**src/rtl/seq_div_16_8_if.sv**
```systemverilog
// Valid/ready stream bundle for seq_div_16_8: operand channel in, result channel out.
interface seq_div_16_8_if #(
  parameter int unsigned WIDTH_A = 16,
  parameter int unsigned WIDTH_B = 8
);
  logic               in_valid;
  logic               in_ready;
  logic [WIDTH_A-1:0] dividend;
  logic [WIDTH_B-1:0] divisor;
  logic               out_valid;
  logic               out_ready;
  logic [WIDTH_A-1:0] quotient;
  logic [WIDTH_B-1:0] remainder;
  logic               div_zero;

  // Stimulus / consumer side.
  modport master (
    output in_valid, dividend, divisor, out_ready,
    input  in_ready, out_valid, quotient, remainder, div_zero
  );

  // Divider side.
  modport slave (
    input  in_valid, dividend, divisor, out_ready,
    output in_ready, out_valid, quotient, remainder, div_zero
  );
endinterface

```
**src/rtl/seq_div_16_8.sv**
```systemverilog
// Sequential unsigned restoring divider, one quotient bit per cycle.
// Optional build macro: DIV_ZERO_FAST_EN -- a zero divisor bypasses the iteration
// loop and presents the all-ones quotient the cycle after accept.
module seq_div_16_8 #(
  parameter int unsigned WIDTH_A = 16,
  parameter int unsigned WIDTH_B = 8
) (
  input  logic           clk,
  input  logic           rst_n,
  seq_div_16_8_if.slave  bus
);

  localparam int unsigned CntW = $clog2(WIDTH_A + 1);

  typedef enum logic [1:0] {StIdle, StBusy, StDone} state_e;

  state_e             state_q;
  logic [WIDTH_A-1:0] q_q;
  logic [WIDTH_B-1:0] d_q;
  // The partial remainder is always below the divisor, so its top bit is
  // carried only transiently in the trial value t.
  logic [WIDTH_B-1:0] r_q;
  logic [CntW-1:0]    cnt_q;
  logic               in_ready_q;
  logic               out_valid_q;
  logic [WIDTH_A-1:0] quotient_q;
  logic [WIDTH_B-1:0] remainder_q;
  logic               div_zero_q;

  logic [WIDTH_B:0]   t;
  logic               ge;
  logic [WIDTH_B-1:0] r_nxt;
  logic [WIDTH_A-1:0] q_nxt;

  // One restoring iteration: shift in the next dividend bit and trial-subtract.
  always_comb begin
    t     = {r_q, q_q[WIDTH_A-1]};
    ge    = (t >= {1'b0, d_q});
    // The true difference fits in WIDTH_B bits whenever ge holds.
    r_nxt = ge ? (t[WIDTH_B-1:0] - d_q) : t[WIDTH_B-1:0];
    q_nxt = {q_q[WIDTH_A-2:0], ge};
  end

  // Control FSM with datapath and registered outputs.
  always_ff @(posedge clk or negedge rst_n) begin
    if (!rst_n) begin
      state_q     <= StIdle;
      q_q         <= '0;
      d_q         <= '0;
      r_q         <= '0;
      cnt_q       <= '0;
      in_ready_q  <= 1'b1;
      out_valid_q <= 1'b0;
      quotient_q  <= '0;
      remainder_q <= '0;
      div_zero_q  <= 1'b0;
    end else begin
      unique case (state_q)
        StIdle: begin
          if (bus.in_valid) begin
            q_q        <= bus.dividend;
            d_q        <= bus.divisor;
            r_q        <= '0;
            cnt_q      <= CntW'(WIDTH_A);
            div_zero_q <= (bus.divisor == '0);
            in_ready_q <= 1'b0;
            state_q    <= StBusy;
`ifdef DIV_ZERO_FAST_EN
            if (bus.divisor == '0) begin
              quotient_q  <= '1;
              remainder_q <= bus.dividend[WIDTH_B-1:0];
              out_valid_q <= 1'b1;
              state_q     <= StDone;
            end
`endif
          end
        end
        StBusy: begin
          q_q   <= q_nxt;
          r_q   <= r_nxt;
          cnt_q <= cnt_q - CntW'(1);
          if (cnt_q == CntW'(1)) begin
            quotient_q  <= q_nxt;
            remainder_q <= r_nxt;
            out_valid_q <= 1'b1;
            state_q     <= StDone;
          end
        end
        StDone: begin
          if (bus.out_ready) begin
            out_valid_q <= 1'b0;
            in_ready_q  <= 1'b1;
            state_q     <= StIdle;
          end
        end
        default: state_q <= StIdle;
      endcase
    end
  end

  assign bus.in_ready  = in_ready_q;
  assign bus.out_valid = out_valid_q;
  assign bus.quotient  = quotient_q;
  assign bus.remainder = remainder_q;
  assign bus.div_zero  = div_zero_q;

endmodule

```
**src/flat_wrapper.sv**
```systemverilog
// flat-port wrapper written by rule: the top's interface ports become plain ports
module seq_div_16_8_flat 
#(
  parameter int unsigned WIDTH_A = 16,
  parameter int unsigned WIDTH_B = 8
)
  (clk, rst_n, bus_in_valid, bus_dividend, bus_divisor, bus_out_ready, bus_in_ready, bus_out_valid, bus_quotient, bus_remainder, bus_div_zero);
  seq_div_16_8_if #(.WIDTH_A(WIDTH_A), .WIDTH_B(WIDTH_B)) bus_i ();
  input  logic clk;
  input  logic rst_n;
  input wire logic [$bits(bus_i.in_valid)-1:0] bus_in_valid;
  input wire logic [$bits(bus_i.dividend)-1:0] bus_dividend;
  input wire logic [$bits(bus_i.divisor)-1:0] bus_divisor;
  input wire logic [$bits(bus_i.out_ready)-1:0] bus_out_ready;
  output wire logic [$bits(bus_i.in_ready)-1:0] bus_in_ready;
  output wire logic [$bits(bus_i.out_valid)-1:0] bus_out_valid;
  output wire logic [$bits(bus_i.quotient)-1:0] bus_quotient;
  output wire logic [$bits(bus_i.remainder)-1:0] bus_remainder;
  output wire logic [$bits(bus_i.div_zero)-1:0] bus_div_zero;
  assign bus_i.in_valid = bus_in_valid;
  assign bus_i.dividend = bus_dividend;
  assign bus_i.divisor = bus_divisor;
  assign bus_i.out_ready = bus_out_ready;
  assign bus_in_ready = bus_i.in_ready;
  assign bus_out_valid = bus_i.out_valid;
  assign bus_quotient = bus_i.quotient;
  assign bus_remainder = bus_i.remainder;
  assign bus_div_zero = bus_i.div_zero;
  seq_div_16_8 #(.WIDTH_A(WIDTH_A), .WIDTH_B(WIDTH_B)) u_core (.clk(clk), .rst_n(rst_n), .bus(bus_i));
endmodule
```
**config.mk**
```make
export PLATFORM = ihp-sg13g2
export DESIGN_NAME = seq_div_16_8_flat
export DESIGN_NICKNAME = d
export VERILOG_FILES = /design/src/rtl/seq_div_16_8_if.sv /design/src/rtl/seq_div_16_8.sv /design/src/flat_wrapper.sv
export SDC_FILE = /design/constraint.sdc
export NUM_CORES = 1
export LEC_CHECK = 0
export BUFFER_PORTS_ARGS = -buffer_cell sg13g2_buf_2
export CAP_MARGIN = 20
export CORE_MARGIN = 17
export CORE_UTILIZATION = 52
export CTS_BUF_LIST = sg13g2_buf_8 sg13g2_buf_16
export CTS_CLUSTER_SIZE = 4
export DETAILED_ROUTE_END_ITERATION = 8
export GPL_TIMING_DRIVEN = 0
export MAX_ROUTING_LAYER = Metal4
export PLACE_DENSITY = 0.81
export SYNTH_ARGS = -nofsm -noshare
export SYNTH_HDL_FRONTEND = slang
export SYNTH_SLANG_ARGS = --single-unit
```
**constraint.sdc**
```tcl
create_clock -name clk -period 1.39 [get_ports clk]
set_input_delay 0.0695 -clock clk [delete_from_list [all_inputs] [get_ports clk]]
set_output_delay 0.0695 -clock clk [all_outputs]
set_load 0.02 [all_outputs]
```
# Word level (Yosys, flattened, before mapping)

Index checks and enable logic that the tools add are counted.

Bits in registers: 66
Input bits: 28
Logic and storage cells: 47

Add/subtract/negate cells: 2
Order comparisons: 1
Equality and inequality tests: 6
Muxes and demuxes: 17
Reduce and logical (&&, ||, !) cells: 11

Operators by type and width:

| operator            | number |
|---|---|
| $pmux 16 s2         | 1 |
| $mux 16             | 1 |
| $mux 8              | 2 |
| $pmux 8 s2          | 1 |
| $pmux 5 s2          | 1 |
| $ge 9x8->1          | 1 |
| $reduce_and 3->1    | 3 |
| $logic_not 8->1     | 1 |
| $sub 8x8->8         | 1 |
| $mux 2              | 3 |
| $pmux 2 s3          | 1 |
| $reduce_and 2->1    | 3 |
| $reduce_bool 2->1   | 3 |
| $eq 5x1->1 const B  | 1 |
| $mux 5              | 1 |
| $sub 5x1->5 const B | 1 |
| $mux 1              | 4 |
| $ne 2x2->1 const B  | 2 |
| $pmux 1 s2          | 2 |
| $eq 2x1->1 const B  | 1 |
| $eq 2x2->1 const B  | 1 |
| $logic_not 2->1     | 1 |
| $ne 2x1->1 const B  | 1 |

# Longest topological paths before layout

Gate-level depths: netlist of the first run.

Depth in word-level cells: 3
Gate-level depth with buffers: 9
Gate-level depth less buffers: 7

# Least setup slack after synthesis of the first run

Ideal clock, no wire load.

Kind: register -> register
Start: reg u_core.q_q[15]
End: reg u_core.remainder_q[7], in the netlist u_core.bus.remainder[7]
Library setup time: 0.122 ns
Data arrival time: 1.217 ns
Required time: 1.268 ns
Slack: 0.051 ns
Cell stages (with the launch flop): 8
Cells stage by stage: dfrbpq_1 nand2b_2 a221oi_1 a21o_2 a221oi_1 xnor2_1 mux2_1 mux2_1

Cells in the longest elaborated chain, start to end: 2
Elaborated cells on any way between the ends: 3
Those cells by class: 1 x add/sub; 1 x order compare; 1 x mux

RTL lines:

| item                                      | line                                   | source |
|---|---|---|
| from (decl)                               | seq_div_16_8.sv:18                     | `logic [WIDTH_A-1:0] q_q;` |
| from (signal assigned)                    | seq_div_16_8.sv:61                     | `q_q <= bus.dividend;` |
| from (signal assigned)                    | seq_div_16_8.sv:79                     | `q_q <= q_nxt;` |
| $sub 8x8->8 or $ge 9x8->1 (tied branches) | seq_div_16_8.sv:40, seq_div_16_8.sv:38 |  |
| $mux 8 (*)                                | seq_div_16_8.sv:40                     | `r_nxt = ge ? (t[WIDTH_B-1:0] - d_q) : t[WIDTH_B-1:0];` |
| to (signal assigned)                      | seq_div_16_8.sv:84                     | `remainder_q <= r_nxt;` |
| to (decl)                                 | seq_div_16_8.sv:27                     | `logic [WIDTH_B-1:0] remainder_q;` |

Every way passes the cells marked *; elsewhere a longest branch is shown, timed or not.
A chain may end at the register's enable or synchronous reset.

# Worst setup path after layout of the first run

Start: reg u_core.q_q[15]
End: reg u_core.remainder_q[0], in the netlist u_core.bus.remainder[0]

Same word-level chain as after synthesis.

==> results of run 1 <==
sequential cells by signal, indices dropped and copies added (netlist names):
name,flops
u_core.bus.quotient,16
u_core.q_q,16
u_core.bus.remainder,8
u_core.d_q,8
u_core.r_q,8
u_core.cnt_q,5
u_core.state_q,2
u_core.bus.div_zero,1
u_core.bus.in_ready,1
u_core.bus.out_valid,1
Yosys cell counts:
cell,count,area share
xnor2_1,7,0.016
nand2b_1,7,0.010
a21o_1,5,0.010
or2_1,2,0.0029
and2_1,31,0.045
xor2_1,1,0.0023
mux2_1,19,0.055
a21o_2,1,0.0023
buf_1,16,0.019
a21oi_1,22,0.032
nand3b_1,1,0.0020
a221oi_1,3,0.0070
nor4_1,3,0.0053
nand2b_2,2,0.0047
inv_1,15,0.013
nor2_1,13,0.015
o21ai_1,55,0.080
nand2_1,39,0.046
buf_4,2,0.0047
nor3_1,9,0.013
buf_8,1,0.0038
and4_1,1,0.0023
a22oi_1,4,0.0070
nand3_1,15,0.022
nand4_1,2,0.0035
a21oi_2,2,0.0047
nor2b_1,10,0.015
or4_1,12,0.028
buf_2,1,0.0015
dfrbpq_1,66,0.52
or3_1,3,0.0061
final cells by class:
type	count	area [µm²]	share of cell area
Clock buffer	17	749	0.0867
Inverter	15	88.9	0.0103
Sequential cell	66	3250	0.376
Buffer	20	191	0.0220
Multi-Input combinational cell	269	2790	0.322
Timing Repair Buffer	141	1510	0.174
Clock inverter	14	76.2	0.00881
cell families after synthesis:
group                     after synthesis  share of synthesized area
DFF                                    66                      0.520
AOI/OAI and AO/OA                      92                      0.144
xor gates and xnor gates                8                     0.0187
buffers and inverters                  35                     0.0417
muxes                                  19                     0.0554
and+or+nand+nor                       150                      0.221
layout by cell type (no fill, tap or decap):
cell,instances
a21o_1,4
a21o_2,2
a21oi_1,19
a21oi_2,5
a221oi_1,3
a22oi_1,4
and2_1,31
and4_2,1
buf_1,60
buf_16,18
buf_2,67
buf_4,6
buf_8,8
dfrbpq_1,57
dfrbpq_2,9
dlygate4sd3_1,19
inv_1,25
inv_2,4
mux2_1,19
nand2_1,37
nand2_2,2
nand2b_1,7
nand2b_2,2
nand3_1,15
nand3b_1,1
nand4_1,2
nor2_1,13
nor2b_1,5
nor2b_2,5
nor3_1,7
nor3_2,2
nor4_1,3
o21ai_1,55
or2_1,2
or3_1,3
or4_1,12
xnor2_1,7
xor2_1,1
layer usage:
layer,vias to the layer above,GRT usage,share of wire
Metal4,0,0.00840,0.11
Metal1,1675,-,-
Metal2,1780,0.275,0.50
Metal5,-,-,0
Metal3,291,0.148,0.39
tightest hold or removal path, delay by kind of cell:
family,cells,cell delay (ps)
buffers and inverters,1,60
AO/OA/AOI/OAI,2,130
timing repair:
item / in CTS / in global routing
hold endpoints to repair: 20 / 0
endpoints found under the setup margin: 51 / 51
setup buffers: 24 / 18
gates resized for setup: 28 / 38
pin swaps: 13 / 24
hold buffers: 19 / 0
per-stage QoR:
| stage | power [W] | utilization | cell area [µm²] |
|---|---|---|---|
| 6_report | 0.0109 | 0.750 | 8650 |
| 5_1_grt | 0.0114 | 0.750 | 8650 |
| 4_1_cts | 0.0101 | 0.725 | 8360 |
| 3_5_place_dp | 0.00711 | 0.601 | 6930 |
| 3_3_place_gp | 0.00685 | 0.582 | 6710 |
| 2_1_floorplan | 0.00609 | - | 6220 |
final timing paths:
kind	start	end	slack, ps
min in group asynchronous	rst_n	u_core.r_q[3]	120
worst min register to register	u_core.bus.quotient[0]	u_core.bus.quotient[0]	290
max in group asynchronous	rst_n	u_core.bus.quotient[6]	730
worst max register to register	u_core.q_q[15]	u_core.bus.remainder[0]	-120
worst max-delay path	u_core.q_q[15]	u_core.bus.remainder[0]	-120
worst min-delay path	bus_dividend[10]	u_core.q_q[10]	0.7
power by group:
part	internal (W)	total [W]	switching [W]
Clock	0.00175	0.00249	0.000737
Sequential	0.00369	0.00412	0.000431
Combinational	0.00203	0.00430	0.00227
==> impl_metrics.toml, run 1 <==
[yosys]
synth_seq_cells = 66
seq_area_frac_synth = 0.520
avgSynthCellArea_um2 = 16.8
yosys_warnings = 1
ys_types = 31
synth_nets = 398
syn_inst = 370
syn-cell-area_um2 = 6220

[placed_design]
dpl.cell_count = 454
port_buffers = 54
gp_congestion = 0.600
dpl.hpwl_mm = 9.80
post-place-ws_ps = -328

[drt]
drcViolationCount = 0
ant_nets = 0
num_vias = 3746
viasPerCell = 6.91
drt-metal2-wl_mm = 8.35
metal4_length_mm = 1.85
first_pass_iters = 4
drt_iter0_markers = 504
drt-total-wl_mm = 16.8
wl_per_cell_um = 31.1
wl_metal3_mm = 6.65

[die]
tap_cells = 0
io_pins = 55
dieWidth_um = 143
die_area_um2 = 20500
start_util = 0.539
rows = 28
core-area_um2 = 11500
die_h_um = 143

[pwr]
p_leak_nw = 269
cellPowerDensity_nw_per_um2 = 1260
ir_worst_vdd_v = 0.0113

[critical_path]
critPathMaxFanout = 8
r2r_cells = 10
critPathMaxStageDelay_ps = 200
path_cells = "nand2b_2 > a221oi_1 > a21o_2 > o21ai_1 > nand4_1 > buf_4 > buf_8 > buf_16 > or4_1 > nand3_1"
required_ps = 1560
end_kind = "register"
path_depth = 10
startpoint_type = "register"
crit_buf_inv = 3
crit_family = "simple AND/OR/NAND/NOR gates"
critPathKind = "reg -> reg"
worst_path_max_delay_cell = "a21o_2"
crit_arrival_ps = 1680

[cts]
clk_pin_slew_worst_paths_ps = 30
clock_sinks = 66
clk_path_buf_depth = 2
cts_tree = "done"
h-tree-depth = 4
cts_inserted_buffers = 17
clockRootBuffer = "buf_8"
clock_latency_ps = 290

[global_routing]
grt_pass1_vias = 3440
grt_use_total = 0.144
antenna_found_initial = 0
overflow = 0
grt_max_degree = 17
grt_pass1_wl_mm = 23.6

[final_layout]
layout.nets = 558
drive_gt1_frac = 0.242
final_cells = 542
fillCellCount = 432
syn_to_final_growth_pct = 39.0
diodes = 0

[timing]
hold_viol_final = 0
hold_slack_ps = 0.697
fmax_mhz = 663
worst_slew_pin_slew_ps = 330
period_needed_ps = 1510
rsz0062_at_grt = "true"
drv_slew = 0
finClkSkew_ps = 4.28
finalSetupTns_ps = -1430
max_slew_margin = 0.868
setup_viol = 17
post-route-period-util = 1.09
drv_fanout = 1
layout_setup_ws_ps = -118

[hold_path]
min_path_cells = 3
hp-class = "in -> reg"

[job]
maxCapViolCount = 0

[outcome]
status = "complete, but fails checks"
violations = "max-fanout violations, negative setup slack"
Note: power is estimated with default switching activity, not from simulation.
==> inputs of run 2 (changes only) <==
Settings changed: CORE_UTILIZATION 52 to 60, PLACE_DENSITY 0.81 to 0.88, SKIP_CTS_REPAIR_TIMING set to 1.
Clock period 1.39 ns to 1.9 ns, I/O delays scaled along.
==> run 2 against run 1 <==
Effect of this change: the run ends with max-fanout violations unresolved; core utilization up 4.4 points; final area down 8.7%; critical path depth up 1; combinational power down 45%.
==> impl_metrics.toml, run 2 (synthesized netlist as in run 1, its figures left out) <==
[outcome]
status = "complete, but fails checks"
violations = "max-fanout violations"

[critical_path]
critPathMaxStageDelay_ps = 200
critPathMaxFanout = 8
crit_start = "u_core.r_q[0]"
critPathKind = "reg -> reg"
crit_buf_inv = 4
required_ps = 2040
startpoint_type = "register"
rr_startpoint = "u_core.r_q[0]"
crit_arrival_ps = 2010
path_cells = "buf_1 > nor2b_1 > a21o_1 > a21oi_2 > o21ai_1 > nand4_1 > buf_4 > buf_4 > buf_2 > o21ai_1 > nand3_1"
worst_path_max_delay_cell = "o21ai_1"
crit_family = "compound AO/OA/AOI/OAI gates"
end_kind = "register"

[die]
io_pins = 55
start_util = 0.625
core-area_um2 = 9950
die_h_um = 136
die_area_um2 = 18400
dieWidth_um = 136
rows = 26
tap_cells = 0

[timing]
worst_slew_pin_slew_ps = 346
period_needed_ps = 1870
fmax_mhz = 535
hold_viol_final = 0
layout_setup_ws_ps = 32.0
post-route-period-util = 0.983
drv_slew = 0
finClkSkew_ps = 7.32
max_slew_margin = 0.862
drv_fanout = 1
setup_viol = 0

[final_layout]
layout.nets = 509
mostFrequentLayoutCell = "dfrbpq_1"
diodes = 0
drive_gt1_frac = 0.166
design_area_um2 = 7900
layout_common_cells = "dfrbpq_1, buf_2, o21ai_1"
syn_to_final_growth_pct = 27.0
final_cells = 493
fin_util = 0.793

[drt]
drt_iter0_markers = 340
wl_per_cell_um = 29.8
ant_nets = 0
first_pass_iters = 4
drcViolationCount = 0
drt-total-wl_mm = 14.7
viasPerCell = 6.87
drt-metal2-wl_mm = 7.49
metal4_length_mm = 1.42
wl_metal3_mm = 5.79
num_vias = 3386
top_layer_used = "Metal4"

[placed_design]
dpl.cell_count = 453
dpl_cell_area_um2 = 6920
post-place-ws_ps = 188
port_buffers = 54
dpl.hpwl_mm = 9.47
gp_congestion = 0.586

[pwr]
ir_worst_vdd_v = 0.00826
p_leak_nw = 200
cellPowerDensity_nw_per_um2 = 904

[cts]
cts_tree = "done"
clock_latency_ps = 290
h-tree-depth = 4
clockRootBuffer = "buf_8"
cts_inserted_buffers = 17
clock_sinks = 66
clk_pin_slew_worst_paths_ps = 30
clk_path_buf_depth = 2

[global_routing]
grt_use_total = 0.145
grt_pass1_wl_mm = 21.0
grt_max_degree = 17
antenna_found_initial = 0
overflow = 0
grt_pass1_vias = 3131

[hold_path]
hp-class = "in -> reg"
hold_path_startpoint = "bus_dividend[6]"

[job]
maxCapViolCount = 0
-- run 2: cell count changes in the layout (fill, tap and decap cells not counted), sizes merged --
| cell | previous run | this run |
|---|---|---|
| dlygate4sd3 | 19 | 9 |
| buf | 159 | 120 |
-- run 2: final cells by class --
cell class | instances | area [µm²]
plain buffers | 20 | 178
clock buffers | 17 | 749
clock inverters | 14 | 76.2
fillers | 371 | 2060
inverters | 15 | 81.6
multi-input cells | 269 | 2730
flip-flops and latches | 66 | 3230
repair buffers | 92 | 849
-- run 2: routing by layer --
metal | global-route usage | vias to the layer above
Metal5 | - | -
Metal4 | 0.00511 | 0
Metal3 | 0.147 | 249
Metal2 | 0.282 | 1555
Metal1 | - | 1582
-- run 2: path summary, 6_finish.rpt --
path                                                end  slack, ps  depth (start not counted)
worst min register to register  u_core.bus.remainder[2]        280                          2
min in group asynchronous                 u_core.r_q[5]        210                          2
worst max-delay path            u_core.bus.remainder[0]         30                         11
worst min-delay path                      u_core.q_q[6]         20                          3
worst max register to register  u_core.bus.remainder[0]         30                         11
max in group asynchronous               u_core.cnt_q[2]       1070                          4
-- run 2: metrics by stage --
step	power (W)	TNS, ps	hold slack (ps)
after floorplan	0.00446	0	176
after global routing	0.00747	-129	-15.4
final	0.00714	0	19.4
after global placement	0.00500	0	258
after detailed placement	0.00518	0	258
after CTS	0.00705	0	-43.2
-- run 2: tightest hold or removal path: cells and delay by family --
family / cells / cell delay, ps
AOI/OAI and AO/OA: 2 / 120
buffers and inverters: 1 / 60
-- run 2: where the power goes --
group	internal, W	switching [W]
clock	0.00128	0.000527
sequential	0.00268	0.000294
combinational	0.000973	0.00138
==> inputs of run 3 (changes only) <==
Settings changed: MAX_ROUTING_LAYER Metal4 to not set.
==> run 3 against run 2 <==
Effect of this change: register-to-register slack is essentially flat; first-iteration DRC count is 8.8% lower; die area unchanged; the flow still finishes with violations (max-fanout violations); maximum frequency fell by 0.35%.
==> impl_metrics.toml, run 3 (synthesized netlist as in run 1, its figures left out) <==
[pwr]
ir_worst_vdd_v = 0.00829
p_leak_nw = 200
netSwitchingPower_w = 0.00221
swShare = 0.309
combPwrFrac = 0.329
internal_power_w = 0.00494
cellPowerDensity_nw_per_um2 = 905
clkPwrFrac = 0.254
seq_power_share = 0.417

[critical_path]
r2r-end = "u_core.bus.remainder[0]"
path_cells = "buf_1 > nor2b_1 > a21o_1 > a21oi_2 > o21ai_1 > nand4_1 > buf_4 > buf_4 > buf_2 > o21ai_1 > nand3_1"
crit_family = "compound AO/OA/AOI/OAI gates"
startpoint_type = "register"
end_kind = "register"
crit_start = "u_core.r_q[0]"
r2r_cells = 11
critPathMaxFanout = 8
crit_buf_inv = 4
rr_startpoint = "u_core.r_q[0]"
critPathMaxStageDelay_ps = 190
path_depth = 11
rrSetupSlack_ps = 30
required_ps = 2040
worst_path_max_delay_cell = "dfrbpq_1"
crit_arrival_ps = 2010
crit_path_end = "u_core.bus.remainder[0]"
critPathKind = "reg -> reg"

[final_layout]
layout_common_cells = "dfrbpq_1, buf_2, o21ai_1"
layout.nets = 509
syn_to_final_growth_pct = 27.0
drive_gt1_frac = 0.166
fin_util = 0.793
mostFrequentLayoutCell = "dfrbpq_1"
diodes = 0
design_area_um2 = 7900

[die]
dieWidth_um = 136
die_h_um = 136
die_area_um2 = 18400
io_pins = 55
tap_cells = 0
core-area_um2 = 9950
rows = 26
start_util = 0.625

[timing]
hold_slack_ps = 6.14
setup_viol = 0
drv_slew = 0
worst_slew_pin_slew_ps = 363
drv_fanout = 1
period_needed_ps = 1870
post-route-period-util = 0.987
hold_viol_final = 0
fmax_mhz = 533
finalSetupTns_ps = 0
max_slew_margin = 0.855
finClkSkew_ps = 16.3

[global_routing]
grt_max_degree = 17
grt_use_total = 0.104
grt_pass1_vias = 3114
overflow = 0
antenna_found_initial = 0
grt_pass1_wl_mm = 20.9

[placed_design]
dpl.hpwl_mm = 9.47
gp_congestion = 0.474
dpl_cell_area_um2 = 6920
port_buffers = 54

[cts]
clockRootBuffer = "buf_8"
clock_latency_ps = 300
clock_sinks = 66
cts_tree = "done"
clk_pin_slew_worst_paths_ps = 30
h-tree-depth = 4
clk_path_buf_depth = 2
cts_inserted_buffers = 17

[drt]
drcViolationCount = 0
first_pass_iters = 4
wl_per_cell_um = 29.8
viasPerCell = 6.88
num_vias = 3390
drt-total-wl_mm = 14.7
drt_iter0_markers = 310
ant_nets = 0

[outcome]
violations = "max-fanout violations"
status = "complete, but fails checks"

[job]
maxCapViolCount = 0

[hold_path]
hp-class = "in -> reg"
[run 3: cell counts in the layout (fill, tap and decap cells not counted)]
Identical to the previous run, type by type.
[run 3: stage by stage]
stage / worst slack [ps] / total power [W] / cells
final: 25.4 / 0.00714 / 493
after global routing: -128 / 0.00747 / 493
after CTS: 88.0 / 0.00705 / 484
after detailed placement: 188 / 0.00518 / 453
after global placement: 451 / 0.00500 / 424
after floorplan: 561 / 0.00446 / 370
[run 3: worst register-to-register path, stage by stage (launching register included)]
cell	delay (ps)
dfrbpq_1	190
buf_1	160
nor2b_1	150
a21o_1	140
a21oi_2	110
o21ai_1	110
nand4_1	150
buf_4	140
buf_4	90
buf_2	140
o21ai_1	190
nand3_1	160
[run 3: worst min path at each step]
stage	from	to	slack [ps]	cells after the start
2_1_floorplan	bus_out_ready	u_core.state_q[1]	180	1
3_3_place_gp	bus_out_ready	u_core.state_q[1]	260	2
3_5_place_dp	bus_out_ready	u_core.state_q[1]	260	2
4_1_cts	bus_out_ready	u_core.state_q[1]	-40	2
5_1_grt	bus_dividend[9]	u_core.q_q[9]	-20	3
6_report	bus_dividend[6]	u_core.q_q[6]	6	3
[run 3: area by class of cell]
class,instances,area (µm²)
sequential,66,3230
inverter,15,81.6
clock buffer,17,749
multi-input combinational,269,2730
buffer,20,178
fill,371,2060
timing repair buffer,92,849
clock inverter,14,76.2
[run 3: power groups by stage]
stage / combinational [W] / sequential (W) / clock (W)
after floorplan: 0.00144 / 0.00302 / 0
after global placement: 0.00203 / 0.00297 / 0
after detailed placement: 0.00221 / 0.00298 / 0
after CTS: 0.00226 / 0.00297 / 0.00182
after global routing: 0.00254 / 0.00303 / 0.00189
final: 0.00235 / 0.00298 / 0.00181
[run 3: layer usage]
metal,GRT usage,routed length (µm)
Metal2,0.280,7430
Metal4,0.00332,1460
Metal3,0.148,5820
Metal5,0,0
